$ cat config.mk
export PLATFORM = asap7
export DESIGN_NAME = song_reader
export DESIGN_NICKNAME = d
export VERILOG_FILES = /design/src/rtl/song_reader_pkg.sv /design/src/rtl/dffr.sv /design/src/rtl/dffre.sv /design/src/rtl/song_rom.sv /design/src/rtl/song_reader.sv
export SDC_FILE = /design/constraint.sdc
export NUM_CORES = 1
export LEC_CHECK = 0
export BUFFER_PORTS_ARGS = -buffer_cell BUFx4_ASAP7_75t_R
export CAP_MARGIN = 20
export CORE_MARGIN = 1.2
export CORE_UTILIZATION = 45
export CORNER = TC
export CTS_BUF_LIST = BUFx16f_ASAP7_75t_R
export CTS_CLUSTER_SIZE = 24
export DETAILED_ROUTE_END_ITERATION = 6
export PLACE_DENSITY = 0.66
export SYNTH_ARGS = -nofsm -noshare
export SYNTH_HDL_FRONTEND = slang
export SYNTH_SLANG_ARGS = --single-unit
$ cat constraint.sdc
# times in ps, capacitances in fF
create_clock -name clk -period 350 [get_ports clk]
set_input_delay 0 -clock clk [delete_from_list [all_inputs] [get_ports clk]]
set_output_delay 0 -clock clk [all_outputs]
set_load 10 [all_outputs]
$ cat src/rtl/song_reader_pkg.sv
// song_reader_pkg: shared state encoding, ROM word layout and note-player field widths
package song_reader_pkg;
  typedef enum logic [2:0] {
    IDLE      = 3'd0,
    FETCH     = 3'd1,
    DECODE    = 3'd2,
    WAIT_DONE = 3'd3,
    DONE      = 3'd4
  } state_t;
  localparam int END_BIT    = 15;
  localparam int STEREO_MSB = 14;
  localparam int STEREO_LSB = 13;
  localparam int NOTE_MSB   = 12;
  localparam int NOTE_LSB   = 7;
  localparam int DUR_MSB    = 6;
  localparam int DUR_LSB    = 1;
  localparam int NOTE_W     = 6;
  localparam int DUR_W      = 6;
  function automatic logic [15:0] rom_word(input logic end_m, input logic [1:0] st,
                                           input logic [NOTE_W-1:0] note, input logic [DUR_W-1:0] dur);
    return {end_m, st, note, dur, 1'b0};
  endfunction
endpackage

$ cat src/rtl/dffr.sv
// dffr: flip-flop bank with asynchronous active-high clear
module dffr #(
  parameter int W = 1
) (
  input  logic         clk,
  input  logic         reset,
  input  logic [W-1:0] d,
  output logic [W-1:0] q
);
  // plain register, cleared the moment reset rises
  always_ff @(posedge clk or posedge reset)
    if (reset) q <= '0;
    else q <= d;
endmodule

$ cat src/rtl/dffre.sv
// dffre: flip-flop bank with load enable and asynchronous active-high clear
module dffre #(
  parameter int W = 1
) (
  input  logic         clk,
  input  logic         reset,
  input  logic         en,
  input  logic [W-1:0] d,
  output logic [W-1:0] q
);
  // register that only captures when enabled, cleared the moment reset rises
  always_ff @(posedge clk or posedge reset)
    if (reset) q <= '0;
    else if (en) q <= d;
endmodule

$ cat src/rtl/song_rom.sv
// song_rom: song table with registered address, one-cycle read latency
module song_rom
  import song_reader_pkg::*;
#(
  parameter int NUM_SONG_BITS = 2,
  parameter int NOTE_IDX_BITS = 5,
  parameter int ROM_WIDTH     = 16
) (
  input  logic                                   clk,
  input  logic [NUM_SONG_BITS+NOTE_IDX_BITS-1:0] addr,
  output logic [ROM_WIDTH-1:0]                   dout
);
  localparam logic [15:0] END_WORD = 16'h8000;
  logic [NUM_SONG_BITS-1:0] song;
  logic [NOTE_IDX_BITS-1:0] idx;
  logic [5:0] i6;
  logic [15:0] word;
  // address register; the table below is a pure decode of it
  always_ff @(posedge clk) {song, idx} <= addr;
  assign i6 = 6'(idx);
  // song 0: two notes, song 1: three notes, song 2: 32 notes with no marker, others: empty
  assign word =
    song == NUM_SONG_BITS'(0) ? (i6 == 6'd0 ? rom_word(1'b0, 2'b10, 6'd10, 6'd3) :
                                 i6 == 6'd1 ? rom_word(1'b0, 2'b11, 6'd11, 6'd4) : END_WORD) :
    song == NUM_SONG_BITS'(1) ? (i6 == 6'd0 ? rom_word(1'b0, 2'b01, 6'd20, 6'd5) :
                                 i6 == 6'd1 ? rom_word(1'b0, 2'b10, 6'd21, 6'd6) :
                                 i6 == 6'd2 ? rom_word(1'b0, 2'b11, 6'd22, 6'd0) : END_WORD) :
    song == NUM_SONG_BITS'(2) ? rom_word(1'b0, 2'b11, i6 | 6'd32, i6 + 6'd1) : END_WORD;
  assign dout = ROM_WIDTH'(word);
endmodule

$ cat src/rtl/song_reader.sv
// song_reader: walks a ROM song and hands each note word to the note player
module song_reader
  import song_reader_pkg::*;
#(
  parameter int NUM_SONG_BITS = 2,
  parameter int NOTE_IDX_BITS = 5,
  parameter int ROM_WIDTH     = 16
) (
  input  logic                     clk,
  input  logic                     reset,
  input  logic                     play,
  input  logic [NUM_SONG_BITS-1:0] song_sel,
  input  logic                     note_done,
  output logic [NOTE_W-1:0]        note_to_load,
  output logic [DUR_W-1:0]         duration_to_load,
  output logic [1:0]               stereo_side_to_load,
  output logic                     load_new_note,
  output logic                     song_done,
  output logic                     busy
);
  localparam int OUT_W = NOTE_W + DUR_W + 2;
  state_t state_q, state_d;
  logic [2:0] state_raw;
  logic play_q, armed, start, dec_load;
  logic [NUM_SONG_BITS-1:0] song_q;
  logic [NOTE_IDX_BITS-1:0] idx_q, idx_d;
  logic [ROM_WIDTH-1:0] rom_dout;
  logic [OUT_W-1:0] out_q;
  logic unused_rsvd;
  assign state_q = state_t'(state_raw);
  assign unused_rsvd = rom_dout[0];
  // armed only sets once play has been seen low, so a play level held through reset cannot start a song
  assign start = play & ~play_q & armed;
  assign busy = state_q != IDLE;
  assign song_done = state_q == DONE;
  assign {note_to_load, duration_to_load, stereo_side_to_load} = out_q;
  dffr #(.W(3)) u_state (.clk(clk), .reset(reset), .d(state_d), .q(state_raw));
  dffr #(.W(1)) u_play (.clk(clk), .reset(reset), .d(play), .q(play_q));
  dffr #(.W(1)) u_armed (.clk(clk), .reset(reset), .d(armed | ~play), .q(armed));
  dffr #(.W(NOTE_IDX_BITS)) u_idx (.clk(clk), .reset(reset), .d(idx_d), .q(idx_q));
  dffr #(.W(1)) u_load (.clk(clk), .reset(reset), .d(dec_load), .q(load_new_note));
  dffre #(.W(NUM_SONG_BITS)) u_song (
    .clk(clk), .reset(reset), .en(state_q == IDLE && start), .d(song_sel), .q(song_q)
  );
  dffre #(.W(OUT_W)) u_out (
    .clk(clk), .reset(reset), .en(dec_load),
    .d({rom_dout[NOTE_MSB:NOTE_LSB], rom_dout[DUR_MSB:DUR_LSB], rom_dout[STEREO_MSB:STEREO_LSB]}),
    .q(out_q)
  );
  song_rom #(
    .NUM_SONG_BITS(NUM_SONG_BITS), .NOTE_IDX_BITS(NOTE_IDX_BITS), .ROM_WIDTH(ROM_WIDTH)
  ) u_rom (
    .clk(clk), .addr({song_q, idx_q}), .dout(rom_dout)
  );
  // next state and index; a note_done coinciding with the load strobe belongs to no note yet
  always_comb begin
    state_d = state_q;
    idx_d = idx_q;
    dec_load = 1'b0;
    case (state_q)
      IDLE: if (start) begin
        state_d = FETCH;
        idx_d = '0;
      end
      FETCH: state_d = DECODE;
      DECODE: begin
        dec_load = ~rom_dout[END_BIT];
        state_d = rom_dout[END_BIT] ? DONE : WAIT_DONE;
      end
      WAIT_DONE: if (note_done && !load_new_note) begin
        state_d = &idx_q ? DONE : FETCH;
        idx_d = &idx_q ? idx_q : idx_q + 1'b1;
      end
      DONE: begin
        state_d = IDLE;
        idx_d = '0;
      end
      default: state_d = IDLE;
    endcase
  end
endmodule
* Word level (Yosys, flattened, before mapping)
Cells that the tools add are included.
** Word-level totals
- Output and inout port bits :: 17
- Bits of input ports :: 6
- Word-level logic and storage cells :: 57
- Register bits after elaboration :: 34
** Cells by class
- $add $sub $neg :: 2
- Equality and inequality tests :: 11
- Reduce and logical (&&, ||, !) cells :: 11
- Mux-type cells :: 18
- Bitwise operators :: 6
** Operators by type and width (count)
- 16-bit 2-to-1 mux :: 8
- 5-bit 2-to-1 mux :: 3
- 5-bit one-hot mux with 3 select lines :: 1
- 3-bit 2-to-1 mux :: 4
- 3-bit one-hot mux with 4 select lines :: 1
- 5-bit by 1-bit adder with 6-bit output (second input constant) :: 1
- 3-bit by 2-bit == test with 1-bit output (second input constant) :: 2
- 6-bit zero test :: 1
- 2-bit inequality test (second input constant) :: 3
- 3-bit nonzero test :: 2
- 5-bit by 1-bit adder with 5-bit output (second input constant) :: 1
- 5-bit by 1-bit == test with 1-bit output (second input constant) :: 1
- 5-bit by 2-bit == test with 1-bit output (second input constant) :: 1
- 5-bit AND reduction :: 1
- 4-bit AND reduction :: 1
- 3-bit by 1-bit == test with 1-bit output (second input constant) :: 1
- 3-bit == test (second input constant) :: 1
- 3-bit zero test :: 1
- 1-bit inverter :: 3
- 1-bit bitwise AND :: 2
- 2-bit by 1-bit == test with 1-bit output (second input constant) :: 1
- 2-bit == test (second input constant) :: 1
- 1-bit logical AND :: 2
- 2-bit zero test :: 1
- 4 further kinds :: 4

* Logic depth before layout (Yosys ltp)
Gate-level depths: netlist (run 1).
- Depth after elaboration :: 8
- Depth in mapped cells :: 7
- Gate-level depth less buffers :: 6

* Modules after synthesis
A second synthesis (run 1) with hierarchy kept.
** Second synthesis, totals
- Cell total of the unflattened synthesis :: 230
- Area total of the unflattened synthesis :: 28.548 µm²
** Modules (own cells, without submodules)
- dffre (u_out) :: instances 1, cells an instance 75, seq. area each 5.307 µm², area each 9.885 µm²
- song_rom :: instances 1, cells an instance 59, seq. area each 2.041 µm², area each 6.969 µm²
- song_reader :: instances 1, cells an instance 52, seq. area each 0.000 µm², area each 4.666 µm²
- dffr (u_idx) :: instances 1, cells an instance 12, seq. area each 1.895 µm², area each 2.377 µm²
- dffr (u_armed ...) :: instances 3, cells an instance 4, seq. area each 0.379 µm², area each 0.569 µm²
- dffr (u_state) :: instances 1, cells an instance 8, seq. area each 1.137 µm², area each 1.473 µm²
- dffre (u_song) :: instances 1, cells an instance 12, seq. area each 0.758 µm², area each 1.473 µm²

* Worst setup path before layout (run 1)
No wires, ideal clock.
- Kind :: register to register
- Start :: register u_rom.idx[2]
- End :: register u_out.q[10]
- Period minus slack after synthesis :: 268.7 ps
- Buffers on the path :: 1
- Library setup time :: 25.0 ps
- Required time :: 325.0 ps
- Stages on the path, launching flop included :: 8
- Path slack :: 81.3 ps
- Data arrival time :: 243.7 ps
- Path through :: DFFHQNx1 -> AND4x2 -> OA211x2 -> OAI21x1 -> INVx3 -> BUFx6f -> OA211x2 -> AOI21x1
** Between the ends
- Cells in the longest elaborated chain, start to end :: 8
- Elaborated cells on any way between the ends :: 13
- Classes of those cells :: eq/ne: 2; mux: 9; bitwise: 1; reduce/logical: 1
** Ends and longest elaborated chain
- start, declared :: line song_rom.sv:15 : logic [NOTE_IDX_BITS-1:0] idx;
- start signal, assigned :: line song_rom.sv:19 : always_ff @(posedge clk) {song, idx} <= addr;
- 5-bit by 2-bit == test with 1-bit output :: line song_rom.sv:27 : i6 == 6'd2 ? rom_word(1'b0, 2'b11, 6'd22, 6'd0) : END_WORD) :
- 16-bit 2-to-1 mux :: line song_rom.sv:27
- 16-bit 2-to-1 mux :: line song_rom.sv:26 : i6 == 6'd1 ? rom_word(1'b0, 2'b10, 6'd21, 6'd6) :
- 16-bit 2-to-1 mux (2 in a row) :: line song_rom.sv:25 : song == NUM_SONG_BITS'(1) ? (i6 == 6'd0 ? rom_word(1'b0, 2'b01, 6'd20, 6'd5) :
- 16-bit 2-to-1 mux (*) :: line song_rom.sv:23 : song == NUM_SONG_BITS'(0) ? (i6 == 6'd0 ? rom_word(1'b0, 2'b10, 6'd10, 6'd3) :
- 1-bit inverter (*) :: line song_reader.sv:67 : dec_load = ~rom_dout[END_BIT];
- 1-bit 2-to-1 mux (*) :: line song_reader.sv:60 : case (state_q)
- named net dec_load :: line song_reader.sv:24 : logic play_q, armed, start, dec_load;
- end signal, assigned :: line dffre.sv:13 : if (reset) q <= '0;
- end signal, assigned :: line dffre.sv:14 : else if (en) q <= d;
- end, declared :: line dffre.sv:9 : output logic [W-1:0] q
The timed path passes the listed nets; every way through them passes the cells marked *.
A chain may end at the register's enable or synchronous reset.

* Worst setup path in the final report (run 1)
- Start :: register u_rom.idx[4]
- End :: register u_out.q[9]
** Between the ends
- Cells in the longest elaborated chain, start to end :: 8
- Elaborated cells on any way between the ends :: 12
- Classes of those cells :: eq/ne: 2; mux: 8; bitwise: 1; reduce/logical: 1
** Ends and longest elaborated chain (line)
- 5-bit by 2-bit == test with 1-bit output :: song_rom.sv:27
- 16-bit 2-to-1 mux :: song_rom.sv:27
- 16-bit 2-to-1 mux :: song_rom.sv:26
- 16-bit 2-to-1 mux (2 in a row) :: song_rom.sv:25
- 16-bit 2-to-1 mux (*) :: song_rom.sv:23
- 1-bit inverter :: song_reader.sv:67
- 1-bit 2-to-1 mux :: song_reader.sv:60
Mark *: on every way between the ends. The rest lies on a longest branch, timed or not.

==> out/summary.txt, run 1 <==
Number of global-route vias before repair: 1,725
Crit-path max FO: 15
Worst-Margin Slew: 234 ps
Highest cell delay on the worst timing path: 64 ps
Most used cell, CP: OA211x2
Final setup fails: 0
Placed Instances: 277
Crit-path cells: AND4x2, OA211x2, OAI21x1, INVx3, OA211x2, AOI21x1
Max Freq: 3340 MHz
Power Dens Cells: 22,100 nW/um^2
Crit path max-delay cell type: DFFHQNx1
Row count: 26
Max-slew violation count: 0
Commonest non-fill, non-tap cell in the layout: INVx1
Max-slew headroom: 0.269
Post-route DRC: 0
Fill cell count: 283
Min-Delay Path Class: in -> reg
Detail Route Antenna Nets: 0
Worst vdd rail ir drop: 4.65 mV
Die height: 9.78 um
Pleak: 23.8 nW
Mapped Cells: 178
Ports: 23
First-pass iteration count of the detailed router: 4
Core Box Area: 51.2 um^2
Clk slew on worst S/H paths: 10 ps
Crit Path Class: reg -> reg
Detailed-route via count: 1,808
YS warnings: 1
Synthesized flop and latch total: 34
Resized cells post-CTS: 0
DIE AREA: 95.6 um^2
M3 usage: 0.133
Die width: 9.78 um
DR vias/cell: 6.26
Yosys cell types: 27
Gr ovfl total: 0
Initial core utilization: 0.479
Reg-to-reg slack, setup: 51 ps
IO Port Bufs: 22
Largest net degree at the start of global routing: 28
Final Non-Filler Cells: 289
Max clock buf depth: 2
Register area share after synthesis: 0.501
Root Buffer: BUFx16f
Share of post-route cells with drive strength above 1: 0.291
CP Data Required Time: 370 ps
First-pass GRT wire length: 758 um
WP data arrival: 319 ps
CTS Buf Count: 5
CP Capture Type: register
Final #Nets: 242
Max-Cap Viols: 0
Clock Sinks: 34
Worst-Skew Late Latency: 40 ps
Final setup TNS: 0 ps
Drt first-iter violations: 29
Post-route minimum period: 299 ps
HPWL Detailed: 340 um
Final Power: 0.000693 W
M2 global-route usage: 0.115
Antenna Cells: 0
DR WL/cell: 1.54 um
Most crowded layer after global routing: M3
Global-route usage over all layers: 0.0591
Mapped Avg Cell Area: 0.138 um^2
Htree depth: 2
RSZ-0062 raised after global routing: false
TritonCTS clock tree: built
Most frequent cells in the layout: INVx1, DFFASRHQNx1, TIEHIx1
Endpoints failing hold: 0
Syn-to-layout area delta: 28.0%
Crit share post-route: 0.855
GR Util M4: 0.0192
Clock skew: 2.27 ps
CP Launch Type: register
Synth Cell Area: 24.5 um^2
RePlAce Congestion: 0.525
Status: completed
Drt total wl: 445 um
## report_power, final
group	internal (W)	total (W)	switching, W
combinational	0.000137	0.000353	0.000216
clock	0.000100	0.000149	0.0000483
sequential	0.000162	0.000191	0.0000292
total	0.000400	0.000693	0.000293
## kinds of logic after synthesis
group / count (synthesis) / share of synthesized area
other cells: 1 / 0.00179
xor+xnor: 2 / 0.0131
compound gates: 43 / 0.190
flops: 34 / 0.501
simple gates: 54 / 0.205
buf+inv: 44 / 0.0887
## metal layers
layer / routed length (um) / up-vias / part of all wire
M6: 0 / 0 / 0
M3: 243 / 93 / 0.55
M2: 158 / 1007 / 0.36
M5: 15 / 0 / 0.034
M1: - / 687 / -
M4: 28 / 21 / 0.063
M7: 0 / - / 0
## critical path, delay by kind of cell (launching register included)
family / cells / cell delay [ps]
simple gates: 1 / 36
buf+inv: 1 / 33
compound gates: 4 / 143
flops: 1 / 64
## cell usage after synthesis, drive strengths merged
library cell  number  area share
OR3                5       0.018
DFFASRHQN         27        0.42
XOR2               1      0.0065
AO221              3       0.018
OAI21              5       0.024
OR2                3       0.011
TIEHI              1      0.0018
XNOR2              1      0.0065
AND3               9       0.032
AND5               3       0.014
OR5                1      0.0048
INV               39       0.071
BUF                5       0.018
OR4                6       0.025
AND4               5       0.021
AO21              12       0.043
OA211              9       0.043
NAND2              7       0.025
AND2              10       0.036
OA21               6       0.025
DFFHQN             7       0.083
AOI21              6       0.029
AO32               2      0.0095
NOR2               5       0.018
## layout make-up
type / count / area (um^2) / share of cell area
timing repair buffer: 30 / 2.89 / 0.0921
inverter: 39 / 1.74 / 0.0553
tap: 52 / 1.52 / 0.0483
tie: 27 / 1.18 / 0.0377
clock buffer: 5 / 1.60 / 0.0511
multi-input combinational: 99 / 10.0 / 0.319
sequential: 34 / 12.3 / 0.391
clock inverter: 3 / 0.160 / 0.00511
## timing repair
action / CTS / global route
setup buffers: 0 / 0
hold buffers: 4 / 0
hold endpoints to repair: 4 / 0
endpoints found under the setup margin: 0 / 0
## through the flow
stage | cell area [um^2] | hold slack [ps] | worst slack (ps) | util
6_report | 31.4 | 8.18 | 50.8 | 0.613
2_1_floorplan | 25.6 | -10.4 | 81.3 | -
3_3_place_gp | 29.3 | 14.6 | 58.4 | 0.573
5_1_grt | 31.4 | 8.45 | 41.9 | 0.613
3_5_place_dp | 29.3 | 14.8 | 50.1 | 0.573
4_1_cts | 31.4 | 8.26 | 52.4 | 0.613
## final timing paths
check / startpoint / end / cells after the start
max reg2reg: u_rom.idx[4]$_DFF_P_ / u_out.q[9]$_DFFE_PP0P_ / 6
min in group asynchronous: reset / u_out.q[1]$_DFFE_PP0P_ / 2
min reg2reg: u_song.q[0]$_DFFE_PP0P_ / u_rom.song[0]$_DFF_P_ / 1
max in group asynchronous: reset / u_out.q[8]$_DFFE_PP0P_ / 2
max: u_rom.idx[4]$_DFF_P_ / u_out.q[9]$_DFFE_PP0P_ / 6
min: play / u_play.q$_DFF_PP0_ / 3
## sequential cells by signal (all words and copies together), names as in the netlist
register / flops
u_out.q: 14
u_rom.idx: 5
u_armed.q: 1
u_song.q: 2
u_state.q: 3
u_load.q: 1
u_play.q: 1
u_idx.q: 5
u_rom.song: 2
Note: power is estimated with default switching activity, not from simulation.
==> inputs of run 2 (changes only) <==
==> constraint.sdc (replaced) <==
# times in ps, capacitances in fF
create_clock -name clk -period 350 [get_ports clk]
set_input_delay 105 -clock clk [delete_from_list [all_inputs] [get_ports clk]]
set_output_delay 105 -clock clk [all_outputs]
set_load 10 [all_outputs]
==> run 2 against run 1 <==
  * Via count is 2.8% lower
  * Wire length is 2.7% lower
  * Sequential share of layout area is 0.26 points higher
  * Power is 0.31% lower
  * Utilization is 0.40 points lower
  * Largest power group unchanged
  * Worst hold slack better by 42 ps
  * Setup slack worse by 24 ps
  * Count of clock-buffer cells in the layout stayed put
  * Combinational power hardly changed
  * Non-clock buffer count is 3 lower
  * Flip-flop and latch count stayed put
==> out/summary.txt, run 2 (same netlist as run 1, synthesis figures left out) <==
Status: completed (unchanged)
CP Data Required Time: 245 ps (was 370 ps)
IO Port Bufs: 22 (unchanged)
Post-CTS Repair Setup Buffers: 0 (unchanged)
Post-route DRC: 0 (unchanged)
Row count: 26 (unchanged)
Antenna Cells: 0 (unchanged)
Drt total wl: 433 um (was 445 um)
HPWL Detailed: 330 um (was 340 um)
Detail Route Antenna Nets: 0 (unchanged)
Final Power: 0.000691 W (was 0.000693 W)
Routed length on M4: 24 um (was 28 um)
Crit share post-route: 0.924 (was 0.855)
Htree depth: 2 (unchanged)
Resized cells post-CTS: 0 (unchanged)
Endpoints failing hold: 0 (unchanged)
Drt first-iter violations: 26 (was 29)
Clock skew: 2.17 ps (was 2.27 ps)
First-pass GRT wire length: 727 um (was 758 um)
Die width: 9.78 um (unchanged)
Crit Path Class: reg -> out (was reg -> reg)
Worst-Skew Late Latency: 39 ps (was 40 ps)
Most frequent cells in the layout: INVx1, DFFASRHQNx1, TIEHIx1 (unchanged)
M3 WL post-DR: 238 um (was 243 um)
DIE AREA: 95.6 um^2 (unchanged)
Commonest non-fill, non-tap cell in the layout: INVx1 (unchanged)
Final #Nets: 239 (was 242)
RSZ-0062 raised after global routing: false (unchanged)
Max Freq: 3090 MHz (was 3340 MHz)
Fin util: 0.609 (was 0.613)
Post-place setup slack: 44.9 ps (was 50.1 ps)
Routed length on M2: 157 um (was 158 um)
Power Dens Cells: 22,200 nW/um^2 (was 22,100 nW/um^2)
Gr ovfl total: 0 (unchanged)
Number of global-route vias before repair: 1,641 (was 1,725)
Final setup fails: 0 (unchanged)
Max-Cap Viols: 0 (unchanged)
Syn-to-layout area delta: 27.2% (was 28.0%)
DR vias/cell: 6.14 (was 6.26)
Die height: 9.78 um (unchanged)
Largest net degree at the start of global routing: 28 (unchanged)
Max clock buf depth: 2 (unchanged)
Biggest register: u_out.q (unchanged)
Crit-path max FO: 7 (was 15)
Initial core utilization: 0.479 (unchanged)
Worst-Margin Slew: 83.0 ps (was 234 ps)
RePlAce Congestion: 0.523 (was 0.525)
Clk slew on worst S/H paths: 10 ps (about the same)
Post-route minimum period: 323 ps (was 299 ps)
Global-route usage over all layers: 0.0574 (was 0.0591)
DR WL/cell: 1.51 um (was 1.54 um)
Root Buffer: BUFx16f (unchanged)
Detailed-route via count: 1,757 (was 1,808)
Worst vdd rail ir drop: 4.26 mV (was 4.65 mV)
Share of post-route cells with drive strength above 1: 0.282 (was 0.291)
Hold Buf Count CTS: 0 (was 4)
Clock Sinks: 34 (unchanged)
Min-Delay Path Class: reg -> reg (was in -> reg)
Ports: 23 (unchanged)
First-pass iteration count of the detailed router: 2 (was 4)
Core Box Area: 51.2 um^2 (unchanged)
TritonCTS clock tree: built (unchanged)
Max-slew headroom: 0.741 (was 0.269)
Setup slack after layout: 26.5 ps (was 50.8 ps)
Final setup TNS: 0 ps (unchanged)
Largest register FFs: 14 (unchanged)
CP Launch Type: register (unchanged)
Pleak: 23.7 nW (was 23.8 nW)
CTS Buf Count: 5 (unchanged)
WP data arrival: 218 ps (was 319 ps)
Max-slew violation count: 0 (unchanged)
CP Capture Type: output port (was register)
Hold_ws: 49.8 ps (was 8.18 ps)
## run 2: cell count changes in the layout (fill, tap and decap cells not counted), sizes merged
cell and change:
BUF -3
## run 2: layer usage
metal	vias to the layer above	global-route usage	part of all wire
M1	681	-	-
M2	977	0.108	0.36
M3	78	0.128	0.55
M4	21	0.0200	0.055
M5	0	0.0203	0.028
M6	0	0	0
M7	-	0	0
## run 2: worst paths after layout
kind / cells after the start / start / endpoint / slack [ps]
min in group asynchronous: 3 / reset / u_out.q[4]$_DFFE_PP0P_ / 106
max: 3 / u_state.q[2]$_DFFE_PP0P_ / busy / 27
min: 1 / u_song.q[0]$_DFFE_PP0P_ / u_rom.song[0]$_DFF_P_ / 50
max reg2reg: 6 / u_rom.idx[2]$_DFF_P_ / u_out.q[12]$_DFFE_PP0P_ / 45
min reg2reg: 1 / u_song.q[0]$_DFFE_PP0P_ / u_rom.song[0]$_DFF_P_ / 50
max in group asynchronous: 3 / reset / u_idx.q[2]$_DFFE_PP0P_ / 221
## run 2: layout make-up
| cell class | instances | area, um^2 |
|---|---|---|
| tie | 27 | 1.18 |
| fill | 274 | 20.0 |
| clock inverter | 3 | 0.160 |
| clock buffer | 5 | 1.60 |
| multi-input combinational | 99 | 10.0 |
| tap | 52 | 1.52 |
| timing repair buffer | 27 | 2.68 |
| sequential | 34 | 12.3 |
| inverter | 39 | 1.74 |
## run 2: through the flow
step                cells  instance area, um^2
finish                286                 31.2
global route          286                 31.2
CTS                   286                 31.2
detailed placement    278                 29.4
global placement      278                 29.4
floorplan             204                 25.6
## run 2: critical path, cell delays in order, from the launching register on
cell	delay, ps
DFFASRHQNx1	74
AND3x1	52
INVx1	13
BUFx4	37
## run 2: power breakdown
| part | switching, W | leakage [nW] | internal (W) |
|---|---|---|---|
| registers | 0.0000293 | 6.01 | 0.000162 |
| clock network | 0.0000483 | 2.69 | 0.000100 |
| logic | 0.000214 | 15.0 | 0.000137 |
==> inputs of run 3 (changes only) <==
==> constraint.sdc (replaced) <==
# times in ps, capacitances in fF
create_clock -name clk -period 350 [get_ports clk]
set_input_delay 17.5 -clock clk [delete_from_list [all_inputs] [get_ports clk]]
set_output_delay 17.5 -clock clk [all_outputs]
set_load 10 [all_outputs]
==> run 3 against run 2 <==
  * First-iteration DRC count rose by 23%
  * Register-to-register slack improved by 4 ps
  * Global-route usage rose by 0.15 points
  * Power rose by 0.32%
  * Sequential share of layout area barely moved
  * Critical path depth rose by 3
  * Flip-flop and latch count did not move
  * Worst hold slack got worse by 42 ps
  * Die area did not move
  * Combinational power barely moved
  * Cell area barely moved
==> out/summary.txt, run 3 (same netlist as run 1, synthesis figures left out) <==
Clock Sinks: 34 (unchanged)
Reg power frac: 0.276 (was 0.277)
Biggest register: u_out.q (unchanged)
HPWL Detailed: 340 um (was 330 um)
R2r endpoint: u_out.q[9]$_DFFE_PP0P_ (was u_out.q[12]$_DFFE_PP0P_)
Hold Buf Count CTS: 1 (was 0)
Htree depth: 2 (unchanged)
Post-route minimum period: 300 ps (was 323 ps)
CP Data Required Time: 370 ps (was 245 ps)
TritonCTS clock tree: built (unchanged)
Final setup TNS: 0 ps (unchanged)
Switching share of power: 0.424 (was 0.422)
Most frequent cells in the layout: INVx1, DFFASRHQNx1, TIEHIx1 (unchanged)
First-pass iteration count of the detailed router: 4 (was 2)
DR WL/cell: 1.56 um (was 1.51 um)
Hold depth: 2 (was 1)
Pleak: 23.6 nW (was 23.7 nW)
Reg-to-reg slack, setup: 50 ps (was 45 ps)
Pint: 0.000400 W (about the same)
Detail Route Antenna Nets: 0 (unchanged)
DR vias/cell: 6.34 (was 6.14)
CP Launch Type: register (unchanged)
Power Dens Cells: 22,300 nW/um^2 (was 22,200 nW/um^2)
Syn-to-layout area delta: 27.1% (was 27.2%)
Ports: 23 (unchanged)
Crit path depth: 6 (was 3)
Post-CTS Repair Setup Buffers: 0 (unchanged)
Worst vdd rail ir drop: 4.65 mV (was 4.26 mV)
Max-slew violation count: 0 (unchanged)
Crit path max-delay cell type: DFFHQNx1 (was DFFASRHQNx1)
Crit-path cells: AND4x2, OA211x2, OAI21x1, INVx3, OA211x2, AOI21x1 (was AND3x1, INVx1, BUFx4)
Worst-Skew Late Latency: 39 ps (about the same)
Crit Path Class: reg -> reg (was reg -> out)
Logic pwr share: 0.509 (was 0.508)
Crit path max-delay family: compound AO/OA/AOI/OAI gates (was flip-flops)
Post-route DRC: 0 (unchanged)
Largest net degree at the start of global routing: 28 (unchanged)
Antenna Cells: 0 (unchanged)
Max Freq: 3330 MHz (was 3090 MHz)
Crit-path max FO: 15 (was 7)
Share of post-route cells with drive strength above 1: 0.282 (unchanged)
Worst-Margin Slew: 231 ps (was 83.0 ps)
Drt total wl: 447 um (was 433 um)
Clk slew on worst S/H paths: 10 ps (about the same)
Detailed-route via count: 1,813 (was 1,757)
Largest register FFs: 14 (unchanged)
Initial core utilization: 0.479 (unchanged)
Max-Cap Viols: 0 (unchanged)
Worst setup path end: u_out.q[9]$_DFFE_PP0P_ (was busy)
Endpoints failing hold: 0 (unchanged)
Crit share post-route: 0.858 (was 0.924)
Max-slew headroom: 0.278 (was 0.741)
Final setup fails: 0 (unchanged)
Worst-case reg-to-reg path depth: 6 (unchanged)
Min-Delay Path Class: in -> reg (was reg -> reg)
Row count: 26 (unchanged)
Core Box Area: 51.2 um^2 (unchanged)
Most used cell, CP: OA211x2
Gr ovfl total: 0 (unchanged)
RePlAce Congestion: 0.525 (was 0.523)
Die height: 9.78 um (unchanged)
IO Port Bufs: 22 (unchanged)
Number of global-route vias before repair: 1,701 (was 1,641)
Root Buffer: BUFx16f (unchanged)
Commonest non-fill, non-tap cell in the layout: INVx1 (unchanged)
RSZ-0062 raised after global routing: false (unchanged)
CP Launch Point: u_rom.idx[4]$_DFF_P_ (was u_state.q[2]$_DFFE_PP0P_)
Max clock buf depth: 2 (unchanged)
Resized cells post-CTS: 0 (unchanged)
Fill cell count: 285 (was 274)
Drt first-iter violations: 32 (was 26)
Final #Nets: 239 (unchanged)
Worst Path Buf+Inv: 1 (was 2)
Psw: 0.000294 W (was 0.000292 W)
Status: completed (unchanged)
Clock share of power: 0.215 (about the same)
First-pass GRT wire length: 756 um (was 727 um)
R2R Path Start: u_rom.idx[4]$_DFF_P_ (was u_rom.idx[2]$_DFF_P_)
DIE AREA: 95.6 um^2 (unchanged)
CTS Buf Count: 5 (unchanged)
CP Capture Type: register (was output port)
Global-route usage over all layers: 0.0589 (was 0.0574)
Die width: 9.78 um (unchanged)
WP data arrival: 320 ps (was 218 ps)
Final Power: 0.000693 W (was 0.000691 W)
Clock skew: 2.16 ps (was 2.17 ps)
Hold_ws: 7.46 ps (was 49.8 ps)
Highest cell delay on the worst timing path: 64 ps (was 74 ps)
## run 3: cell types whose count changed in the layout (fill, tap and decap cells not counted)
cell and delta:
BUFx3 -1, BUFx2 +1
## run 3: through the flow
| step | util | setup WS (ps) | std cells | instance area, um^2 |
|---|---|---|---|---|
| after global routing | 0.609 | 41.9 | 286 | 31.1 |
| after global placement | 0.573 | 58.4 | 277 | 29.3 |
| after detailed placement | 0.573 | 50.1 | 277 | 29.3 |
| after floorplan | - | 81.3 | 204 | 25.6 |
| after CTS | 0.609 | 52.4 | 286 | 31.1 |
| final | 0.609 | 49.9 | 286 | 31.1 |
## run 3: worst min-delay path by stage
stage                     start            endpoint  slack [ps]
after global placement     play  u_play.q$_DFF_PP0_          32
after CTS                  play  u_play.q$_DFF_PP0_           7
after detailed placement   play  u_play.q$_DFF_PP0_          32
after floorplan            play  u_play.q$_DFF_PP0_           7
final                      play  u_play.q$_DFF_PP0_           7
after global routing       play  u_play.q$_DFF_PP0_           7
## run 3: final cells by class
| type | instances | area, um^2 | share of cell area |
|---|---|---|---|
| clock inverters | 3 | 0.160 | 0.00515 |
| multi-input cells | 99 | 10.0 | 0.321 |
| clock buffers | 5 | 1.60 | 0.0515 |
| repair buffers | 27 | 2.67 | 0.0857 |
| tie cells | 27 | 1.18 | 0.0379 |
| well taps | 52 | 1.52 | 0.0487 |
| flip-flops and latches | 34 | 12.3 | 0.394 |
| inverters | 39 | 1.74 | 0.0557 |
## run 3: routing by layer
metal,part of all wire,track usage,vias to the layer above,routed length (um)
M1,-,-,681,-
M2,0.35,0.115,1013,158
M3,0.55,0.132,96,246
M4,0.060,0.0192,23,27
M5,0.036,0.0181,0,16
M6,0,0,0,0
M7,0,0,-,0
## run 3: power groups by stage
stage	registers, W	logic (W)	clock network [W]
final	0.000191	0.000353	0.000149
after global routing	0.000194	0.000367	0.000154
after CTS	0.000191	0.000353	0.000150
after detailed placement	0.000193	0.000352	0
after global placement	0.000193	0.000349	0
after floorplan	0.000188	0.000288	0
